--- src/rtl/if_id_stage_pkg.sv ---
// Shared definitions for the IF/ID pipeline register: widths, MIPS opcode
// constants used by hazard detection, and the stage FSM encoding.
package if_id_stage_pkg;

  localparam int unsigned ISA_WIDTH = 32;
  localparam int unsigned CNT_WIDTH = 16;
  localparam int unsigned REG_W     = 5;
  localparam int unsigned OP_W      = 6;

  localparam logic [OP_W-1:0] OP_RTYPE = 6'h00;
  localparam logic [OP_W-1:0] OP_J     = 6'h02;
  localparam logic [OP_W-1:0] OP_JAL   = 6'h03;
  localparam logic [OP_W-1:0] OP_BEQ   = 6'h04;
  localparam logic [OP_W-1:0] OP_BNE   = 6'h05;
  localparam logic [OP_W-1:0] OP_SW    = 6'h2B;

  // RUN: normal operation; HAZ: one-cycle load-use hold already taken
  typedef enum logic {
    ST_RUN = 1'b0,
    ST_HAZ = 1'b1
  } if_id_state_e;

endpackage

--- src/rtl/if_id_stage_hazard_detect.sv ---
// Load-use hazard detector for the instruction sitting in ID.
// Ports:
//   instr_hi    - bits [31:16] of the registered ID instruction (op, rs, rt)
//   id_valid    - ID instruction is real
//   ex_mem_read - instruction in EX is a load
//   ex_rt       - load destination register in EX
//   hazard      - ID reads the register the EX load is about to write
module if_id_stage_hazard_detect
  import if_id_stage_pkg::*;
(
  input  logic [15:0]      instr_hi,
  input  logic             id_valid,
  input  logic             ex_mem_read,
  input  logic [REG_W-1:0] ex_rt,
  output logic             hazard
);

  logic [OP_W-1:0]  op;
  logic [REG_W-1:0] rs;
  logic [REG_W-1:0] rt;
  logic             uses_rs;
  logic             uses_rt;

  assign op = instr_hi[15:10];
  assign rs = instr_hi[9:5];
  assign rt = instr_hi[4:0];

  // j/jal read no register; rt is a source only for R-type, branches and sw
  assign uses_rs = (op != OP_J) && (op != OP_JAL);
  assign uses_rt = (op == OP_RTYPE) || (op == OP_BEQ) || (op == OP_BNE) || (op == OP_SW);

  // $0 is never really written, so a load to it cannot create a dependence
  assign hazard = id_valid && ex_mem_read && (ex_rt != '0) &&
                  ((uses_rs && (ex_rt == rs)) || (uses_rt && (ex_rt == rt)));

endmodule

--- src/rtl/if_id_stage.sv ---
// IF/ID pipeline register for the MIPS core. Loads the fetched word and PC+4,
// holds on load-use hazards (one cycle) and external stalls, squashes on
// redirects, and keeps saturating stall/flush counters for debug.
// Ports:
//   clock, reset                  - rising-edge clock, synchronous active-high reset
//   if_instruction, if_pc_plus4   - fetch outputs
//   stall_in                      - external freeze request
//   flush                         - branch/jump/jr redirect this cycle
//   ex_mem_read, ex_rt            - load in EX and its destination
//   id_instruction, id_pc_plus4   - registered values to decode
//   id_valid, id_no_op            - ID slot holds a real instruction / a bubble
//   pc_hold, ex_bubble            - combinational controls to fetch and ID/EX
//   stall_count, flush_count      - saturating debug counters
module if_id_stage #(
  parameter int unsigned ISA_WIDTH = if_id_stage_pkg::ISA_WIDTH,
  parameter int unsigned CNT_WIDTH = if_id_stage_pkg::CNT_WIDTH,
  parameter logic [ISA_WIDTH-1:0] NOP_WORD = '0
) (
  input  logic                 clock,
  input  logic                 reset,
  input  logic [ISA_WIDTH-1:0] if_instruction,
  input  logic [ISA_WIDTH-1:0] if_pc_plus4,
  input  logic                 stall_in,
  input  logic                 flush,
  input  logic                 ex_mem_read,
  input  logic [4:0]           ex_rt,
  output logic [ISA_WIDTH-1:0] id_instruction,
  output logic [ISA_WIDTH-1:0] id_pc_plus4,
  output logic                 id_valid,
  output logic                 id_no_op,
  output logic                 pc_hold,
  output logic                 ex_bubble,
  output logic [CNT_WIDTH-1:0] stall_count,
  output logic [CNT_WIDTH-1:0] flush_count
);

  import if_id_stage_pkg::*;

  if_id_state_e state;
  logic         hazard;
  logic         hazard_run;

  if_id_stage_hazard_detect u_hazard_detect (
    .instr_hi    (id_instruction[31:16]),
    .id_valid    (id_valid),
    .ex_mem_read (ex_mem_read),
    .ex_rt       (ex_rt),
    .hazard      (hazard)
  );

  // A hazard is acted on only in RUN; in HAZ the load has already moved to MEM
  assign hazard_run = hazard && (state == ST_RUN);

  // Flush wins so the redirect proceeds; a hazard also bubbles EX
  assign pc_hold   = !flush && (hazard_run || stall_in);
  assign ex_bubble = !flush && hazard_run;
  assign id_no_op  = ~id_valid;

  // Stage register, FSM and counters
  always_ff @(posedge clock) begin
    if (reset) begin
      state          <= ST_RUN;
      id_instruction <= NOP_WORD;
      id_pc_plus4    <= '0;
      id_valid       <= 1'b0;
      stall_count    <= '0;
      flush_count    <= '0;
    end else begin
      if (flush) begin
        state          <= ST_RUN;
        id_instruction <= NOP_WORD;
        id_pc_plus4    <= if_pc_plus4;
        id_valid       <= 1'b0;
        if (flush_count != '1) flush_count <= flush_count + CNT_WIDTH'(1);
      end else if (hazard_run) begin
        state <= ST_HAZ;
        if (stall_count != '1) stall_count <= stall_count + CNT_WIDTH'(1);
      end else begin
        state <= ST_RUN;
        if (!stall_in) begin
          id_instruction <= if_instruction;
          id_pc_plus4    <= if_pc_plus4;
          id_valid       <= 1'b1;
        end
      end
    end
  end

endmodule

--- config.mk ---
export PLATFORM = ihp-sg13g2
export DESIGN_NAME = if_id_stage
export DESIGN_NICKNAME = d
export VERILOG_FILES = /design/src/rtl/if_id_stage_pkg.sv /design/src/rtl/if_id_stage_hazard_detect.sv /design/src/rtl/if_id_stage.sv
export SDC_FILE = /design/constraint.sdc
export NUM_CORES = 1
export LEC_CHECK = 0
export BUFFER_PORTS_ARGS = -buffer_cell sg13g2_buf_2
export CORE_ASPECT_RATIO = 1.4
export CORE_MARGIN = 30
export CORE_UTILIZATION = 51
export DETAILED_ROUTE_END_ITERATION = 8
export HOLD_SLACK_MARGIN = 0.1
export MAX_ROUTING_LAYER = Metal4
export PLACE_DENSITY = 0.82
export SYNTH_ARGS = -nofsm -noshare
export SYNTH_HDL_FRONTEND = slang
export SYNTH_SLANG_ARGS = --single-unit
--- constraint.sdc ---
create_clock -name clock -period 1.8 [get_ports clock]
set_input_delay 0.18 -clock clock [delete_from_list [all_inputs] [get_ports clock]]
set_output_delay 0.18 -clock clock [all_outputs]
set_load 0.005 [all_outputs]
==> summary.md, run 1 <==
| Metric | Value |
|---|---|
| Worst-path maximum fanout | 7 |
| RR Startpoint | id_instruction[18] |
| DRT Metal2 WL | between 10 and 15 mm |
| Crit end category | output pin |
| Peak VDD IR | 7.74 mV |
| Die X | roughly 170 microns |
| Post-DP Area | 10,700 sq um |
| Global route overflow | 0 |
| Final period util | between 90% and 100% |
| Wire length on Metal4 | 1.36 mm |
| Synthesized netlist cell count | 496 |
| Via Count | between 4,000 and 5,000 |
| Mean Syn Cell Area | between 15 and 20 sq um |
| Io pins | between 150 and 200 |
| Wire per inst | between 20 and 30 microns |
| FILL cells | around 640 |
| Metal3 routed WL | 8.98 mm |
| Core area | around 16,000 sq um |
| Pre-antenna DRT Iters | 5 |
| Placed Cells | ~800 |
| Logic pwr share | under 10% |
| Synth Warn # | 1 |
| Port bufs | 173 |
| Hold EP | flush_count[13] |
| Yosys cell types | 35 |
| Clock Power Share | between 30% and 40% |
| # clock sinks | between 90 and 100 |
| Sequential-to-total area share from yosys stat | 57.1% |
| Failing checks | fanout limit |
| Vias in the first global route | 4,655 |
| RR Endpoint | id_pc_plus4[8] |
| Setup Viol. Count Final | 0 |
| Antenna violations before repair | 0 |
| Max_slew headroom | 87.4% |
| Clk_skew | between 7 and 8 ps |
| Fmax | ~590 MHz |
| Internal | around 4600 uW |
| # Taps | 0 |
| Fin cells | about 880 |
| Hold Crit Start | flush |
| Pin count of the biggest net entering global routing | 17 |
| First-pass GRT wire length | ~36 mm |
| Final Hold Fails | 0 |
| Die Ht | around 210 microns |
| Root buffer cell | buf_8 |
| Initial DRC count | between 300 and 400 |
| Final Cell Area | about 13,000 sq um |
| R2R setup slack | approximately 170 ps |
| HPWL after DPL | about 18 mm |
| Hold Crit Class | in2reg |
| Htree depth | 4 |
| Clk slew on worst S/H paths | roughly 30 ps |
| Status | complete, but fails checks |
| WL final | ~25 mm |
| DRC viols | 0 |
| # Max-Cap Violations | 0 |
| Full die area | between 30,000 and 40,000 sq um |
| Cell Area, Synth | ~8400 sq um |
| Net switching fraction of the power | around 17% |
| Num CTS Buffers | 17 |
| P per Cell Area | between 400 and 500 nW/um^2 |
| TritonCTS clock tree | built |
| GRT Total Usage | between 10% and 20% |
| Seq cells post-synth | 98 |
| Max-fanout violation count | 1 |
| Period minus WS final | approximately 1700 ps |
| CP Data Required Time | roughly 1600 ps |
| Least-Margin Pin Slew | ~310 ps |
| P_sw | ~910 uW |
| Routability cong. | roughly 0.75 |
| Share of cells above drive strength 1 | 24.8% |
| Reg2Reg Depth | 10 |
| Startpoint class of the critical path | flop |
| Reg power frac | 55.7% |
| Initial Util | between 50% and 60% |
| Vias/cell | 5.49 |
| Max-slew violations | 0 |
| Pwr Total | about 5500 uW |
| Nets | between 900 and 1,000 |
| Final core utilization | 77.6% |
| Syn-to-layout area delta | 50.6% |
| Leak | 0.337 uW |
| Hold depth | 4 |
| Ant. Diodes | 0 |
| Row cnt | 40 |
| Critical path arrival | ~1500 ps |
| Routed Antenna Nets | 0 |
| Crit Path Class | reg2out |
| Clk Latency, worst-skew pair | 300 ps |
| Longest Clk Path Bufs | 2 |
-- power by group through the flow --
stage | combinational [uW] | sequential, uW | clock (uW)
2_1_floorplan | 134 | 3090 | 0
3_3_place_gp | 293 | 3090 | 0
3_5_place_dp | 303 | 3090 | 0
4_1_cts | 395 | 3070 | 2050
5_1_grt | 453 | 3070 | 2150
6_report | 416 | 3070 | 2030
-- per-stage QoR --
| step | setup TNS (ps) | setup WS, ps | hold WS (ps) |
|---|---|---|---|
| after floorplan | 0 | 364 | 260 |
| after global placement | 0 | 141 | 281 |
| after detailed placement | 0 | 103 | 285 |
| after CTS | 0 | 32.3 | 198 |
| after global routing | -14.7 | -14.7 | 210 |
| final | 0 | 94.0 | 211 |
-- how the worst max path moves through the flow --
stage | from | endpoint | cells past startpoint
after floorplan | stall_count[0] | stall_count[10] | 8
after global placement | ex_rt[1] | stall_count[7] | 8
after detailed placement | id_instruction[27] | stall_count[7] | 7
after CTS | id_instruction[27] | pc_hold | 8
after global routing | id_instruction[28] | pc_hold | 7
final | id_instruction[18] | pc_hold | 8
-- sequential cells by signal (all words and copies together) (netlist names) --
name / flops
stall_count: 16
id_valid: 1
flush_count: 16
id_pc_plus4: 32
id_instruction: 32
state: 1
-- cells by family (layout without fill, tap and decap cells) --
kind of cell / count (synthesis) / count (layout) / share of synthesized area (%)
DFF: 98 / 98 / 57.1
buffers and inverters: 46 / 331 / 4.48
and+or+nand+nor: 226 / 226 / 21.8
muxes: 5 / 5 / 1.08
xor gates and xnor gates: 23 / 23 / 3.97
other: 1 / 98 / 0.0862
AOI/OAI and AO/OA: 97 / 97 / 11.6
-- layer usage --
| layer | up-vias | track usage (%) | part of all wire [%] |
|---|---|---|---|
| Metal4 | 0 | 0.465 | 5.5 |
| Metal3 | 191 | 11.6 | 37 |
| Metal1 | 2379 | - | - |
| Metal2 | 2246 | 26.4 | 58 |
| Metal5 | - | - | 0 |
-- worst max-delay path: stages (launching register included) --
cell and delay (ps):
dfrbpq_1 210, xnor2_1 110, nand4_1 120, or4_1 240, buf_2 100, a21o_2 190
inv_4 60, buf_2 100, buf_2 90
-- timing repair --
action | in CTS | in global routing
setup buffers | 0 | 3
endpoints found under the hold margin | 67 | 0
setup endpoints to repair | 1 | 13
cloned | 0 | 0
hold buffers | 66 | 0
pin swaps | 0 | 6
resized for setup | 2 | 7
-- layout by cell type (no fill, tap or decap), types with 2 or more instances in the layout --
cell type and count:
buf_16 16, nand4_1 5, nor4_2 2, a221oi_1 2, and3_2 5, a21o_1 9
nor3_1 9, dfrbpq_1 97, or2_1 2, dlygate4sd3_1 66, nor2b_1 6, a21oi_1 74
a21oi_2 9, xor2_1 15, mux2_1 5, buf_1 39, and4_1 3, nand3_1 22
buf_2 179, inv_1 28, nand2_1 137, xnor2_1 8, and2_1 4, nor2_1 24
tiehi 98
-- final cells by class --
cell class              count  area (sq um)  share of cell area, %
clock inverters            14          76.2                  0.601
multi-input cells         351          3250                   25.6
clock buffers              17           749                   5.91
inverters                  15          87.1                  0.687
flip-flops and latches     98          4800                   37.9
tie cells                  98           711                   5.61
repair buffers            285          3000                   23.7
-- synth_stat cells, drive strengths merged --
master | number | share of area (%)
a22oi | 1 | 0.13
and4 | 3 | 0.52
buf | 31 | 3.5
nand2 | 138 | 12
a21oi | 83 | 9.5
nor4 | 3 | 0.52
nand3b | 1 | 0.15
nor3 | 9 | 0.97
tiehi | 1 | 0.086
and2 | 4 | 0.43
nand3 | 22 | 2.4
or4 | 1 | 0.17
xor2 | 15 | 2.6
a221oi | 2 | 0.34
a21o | 10 | 1.5
xnor2 | 8 | 1.4
dfrbpq | 98 | 57
o21ai | 1 | 0.11
nor2b | 7 | 0.75
nor2 | 24 | 2.1
mux2 | 5 | 1.1
inv | 15 | 0.99
nand4 | 5 | 0.65
or2 | 2 | 0.22
nand2b | 1 | 0.11
and3 | 6 | 0.91
(Power assumes the default switching activity.)
==> inputs of run 2 (changes only) <==
ABC_AREA = 1   (was default)
CORE_UTILIZATION = 52   (was 51)
PLACE_DENSITY = 0.83   (was 0.82)
==> run 2 against run 1 <==
Effect of this change: the flow finishes with violations (fanout limit, setup timing); sequential power about the same; via count grew 13%; flip-flop and latch count stayed put; clock power up 2%; non-clock buffer count up 36; synthesized cell count rose by 9.1%; sequential share of layout area down 1.8 points; fmax fell by 5.9%; routed wire length up 19%; total power up 2.0%; highest routed layer unchanged.
==> summary.md, run 2 <==
| Metric | Value |
|---|---|
| Status | complete, but fails checks |
| Failing checks | fanout limit, setup timing |
| WHS | around 130 ps |
| Pre-antenna DRT Iters | 5 |
| Leak | approximately 0.32 uW |
| # Max-Cap Violations | 0 |
| CP max stage cell | dfrbpq_2 |
| Setup Viol. Count Final | 1 |
| First-pass GRT wire length | about 40 mm |
| Reg power frac | between 50% and 60% |
| Commonest non-fill, non-tap cell in the layout | buf_2 |
| Root buffer cell | buf_8 |
| Synth area leaders | dfrbpq_1 56%, a21oi_1 8.8%, o21ai_1 7.3% |
| Commonest cells after routing, fill and taps aside | 185 x buf_2, 100 x inv_1, 98 x tiehi |
| Global route overflow | 0 |
| Synth Warn # | 1 |
| Setup repair after global routing missed its margin | true |
| Share of cells above drive strength 1 | between 20% and 30% |
| Prevailing post-synth register cell | dfrbpq_1 |
| Synth top area share | 55.7% |
| Core area | ~16,000 sq um |
| Yosys cell types | 28 |
| Crit path cell chain | nor2_2, nand4_1, o21ai_1, nand4_1, o21ai_1, nand2_2, nand2_2, buf_1, buf_1, inv_1, buf_2, o21ai_1, a21oi_1 |
| Synthesized netlist cell count | between 500 and 600 |
| Simple-Gate Fraction of Synth Area | between 10% and 20% |
| Nets | 1,020 |
| Hold Crit Class | in2reg |
| Routed Antenna Nets | 0 |
| Peak VDD IR | approximately 7 mV |
| Io pins | around 170 |
| Reg area | just under 5000 sq um |
| Vias/cell | between 5 and 6 |
| Max-fanout violation count | 1 |
| Antenna violations before repair | 0 |
| Synth cell count leaders | 98 x dfrbpq_1, 89 x inv_1, 84 x a21oi_1 |
| P per Cell Area | 421 nW/um^2 |
| HPWL after DPL | around 18 mm |
| Crit end category | flop |
| Die Ht | 212 microns |
| Placed Cells | around 840 |
| Clk_skew | slightly below 8 ps |
| GRT Total Usage | between 10% and 20% |
| Crit Path Class | reg2reg |
| Critical path arrival | between 1500 and 2000 ps |
| XOR/XNOR Fraction of Synth Area | ~4.2% |
| Clk Latency, worst-skew pair | about 300 ps |
| Fmax | approximately 550 MHz |
| TritonCTS clock tree | built |
| Slowest stage delay, CP | roughly 220 ps |
| Net switching fraction of the power | between 15 and 20% |
| # clock sinks | 98 |
| Initial Util | 52.5% |
| Startpoint class of the critical path | flop |
| Mux share of post-synthesis cell area | 0% |
| DRC viols | 0 |
| Synth area leader | dfrbpq_1 |
| Clock Power Share | 36.9% |
| Routability cong. | 0.768 |
| Row cnt | 40 |
| Seq cells post-synth | 98 |
| Cell Area, Synth | ~8600 sq um |
| Mean Syn Cell Area | 15.9 sq um |
| Final period util | 101% |
| WL final | between 20 and 30 mm |
| Max_slew headroom | about 84% |
| Vias in the first global route | slightly above 5,000 |
| Least-Margin Pin Slew | slightly above 400 ps |
| Full die area | between 30,000 and 40,000 sq um |
| Die X | around 170 microns |
| Syn-to-layout area delta | 55.1% |
| Longest Clk Path Bufs | 2 |
| Max-slew violations | 0 |
| Logic pwr share | 8.3% |
| Worst-path maximum fanout | 8 |
| Largest regs | id_instruction: 32 flops, id_pc_plus4: 32 flops |
| Port bufs | between 150 and 200 |
| P_sw | around 1000 uW |
| Period minus WS final | around 1800 ps |
| Initial DRC count | 488 |
| Main combinational cell family by area after synthesis | compound AO/OA/AOI/OAI gates |
| Pin count of the biggest net entering global routing | 17 |
| Top Family by Delay on Critical Path | simple AND/OR/NAND/NOR gates |
| Fin cells | approximately 960 |
| Num CTS Buffers | 17 |
| Ant. Diodes | 0 |
| Setup total negative slack | -12.2 ps |
| Multi-input logic area | about 3100 sq um |
| # Taps | 0 |
| Htree depth | 4 |
| Via Count | 5,440 |
| Sequential-to-total area share from yosys stat | 55.7% |
| Count leader, synth | dfrbpq_1 |
| CP bufs+invs | 4 |
| Internal | around 4600 uW |
| CP Data Required Time | 1950 ps |
| Wire per inst | approximately 30 microns |
| Most used cell, CP | o21ai_1 |
| Clk slew on worst S/H paths | 30 ps |
| Compound-Gate Fraction of Synth Area | roughly 16% |
| FILL cells | approximately 570 |
| Fin worst setup slack | -12.2 ps |
| Final Hold Fails | 0 |
[run 2: worst paths after layout]
kind	start	to	slack, ps	cells after the start
worst min register to register	id_instruction[4]	id_instruction[4]	300	2
worst max register to register	id_instruction[30]	id_instruction[10]	-10	13
worst max-delay path	id_instruction[30]	id_instruction[10]	-10	13
worst min-delay path	if_instruction[15]	id_instruction[15]	130	3
[run 2: layout make-up]
| type | instances | area share, % |
|---|---|---|
| clock buffers | 17 | 5.61 |
| clock inverters | 14 | 0.570 |
| inverters | 91 | 3.94 |
| multi-input cells | 319 | 23.0 |
| flip-flops and latches | 98 | 36.1 |
| tie cells | 98 | 5.32 |
| repair buffers | 321 | 25.5 |
[run 2: kinds of logic after synthesis]
| kind of cell | Yosys count |
|---|---|
| buffers and inverters | 123 |
| flip-flops | 98 |
| AND/OR/NAND/NOR | 139 |
| other | 1 |
| AO/OA/AOI/OAI | 155 |
| XOR/XNOR | 25 |
[run 2: what timing repair did]
item	4_1_cts	5_1_grt
setup buffers	3	28
endpoints found under the hold margin	60	2
hold buffers	58	2
pin swaps	0	19
endpoints found under the setup margin	19	45
gates resized for setup	7	53
[run 2: power by group through the flow]
stage | sequential, uW | clock [uW] | combinational, uW
after floorplan | 3100 | 0 | 141
after global placement | 3100 | 0 | 312
after detailed placement | 3100 | 0 | 322
after CTS | 3070 | 2060 | 405
after global routing | 3090 | 2170 | 505
final | 3080 | 2070 | 467
[run 2: metal layers]
layer | track usage [%] | vias up | wire, microns
Metal1 | - | 2554 | -
Metal2 | 26.9 | 2527 | 15300
Metal3 | 13.7 | 359 | 11400
Metal4 | 0.513 | 0 | 2560
Metal5 | - | - | 0
[run 2: through the flow]
step / setup slack [ps] / utilization, % / total power [uW] / area, sq um
CTS: -52.1 / 78.3 / 5540 / 12800
floorplan: 157 / - / 3240 / 9320
finish: -12.2 / 81.5 / 5620 / 13400
detailed placement: -66.8 / 67.2 / 3420 / 11000
global placement: 63.2 / 67.2 / 3410 / 11000
global route: -97.5 / 81.5 / 5760 / 13400
[run 2: tightest hold or removal path: stages]
cell and delay [ps]:
buf_2 60, o21ai_1 70, a21oi_1 50
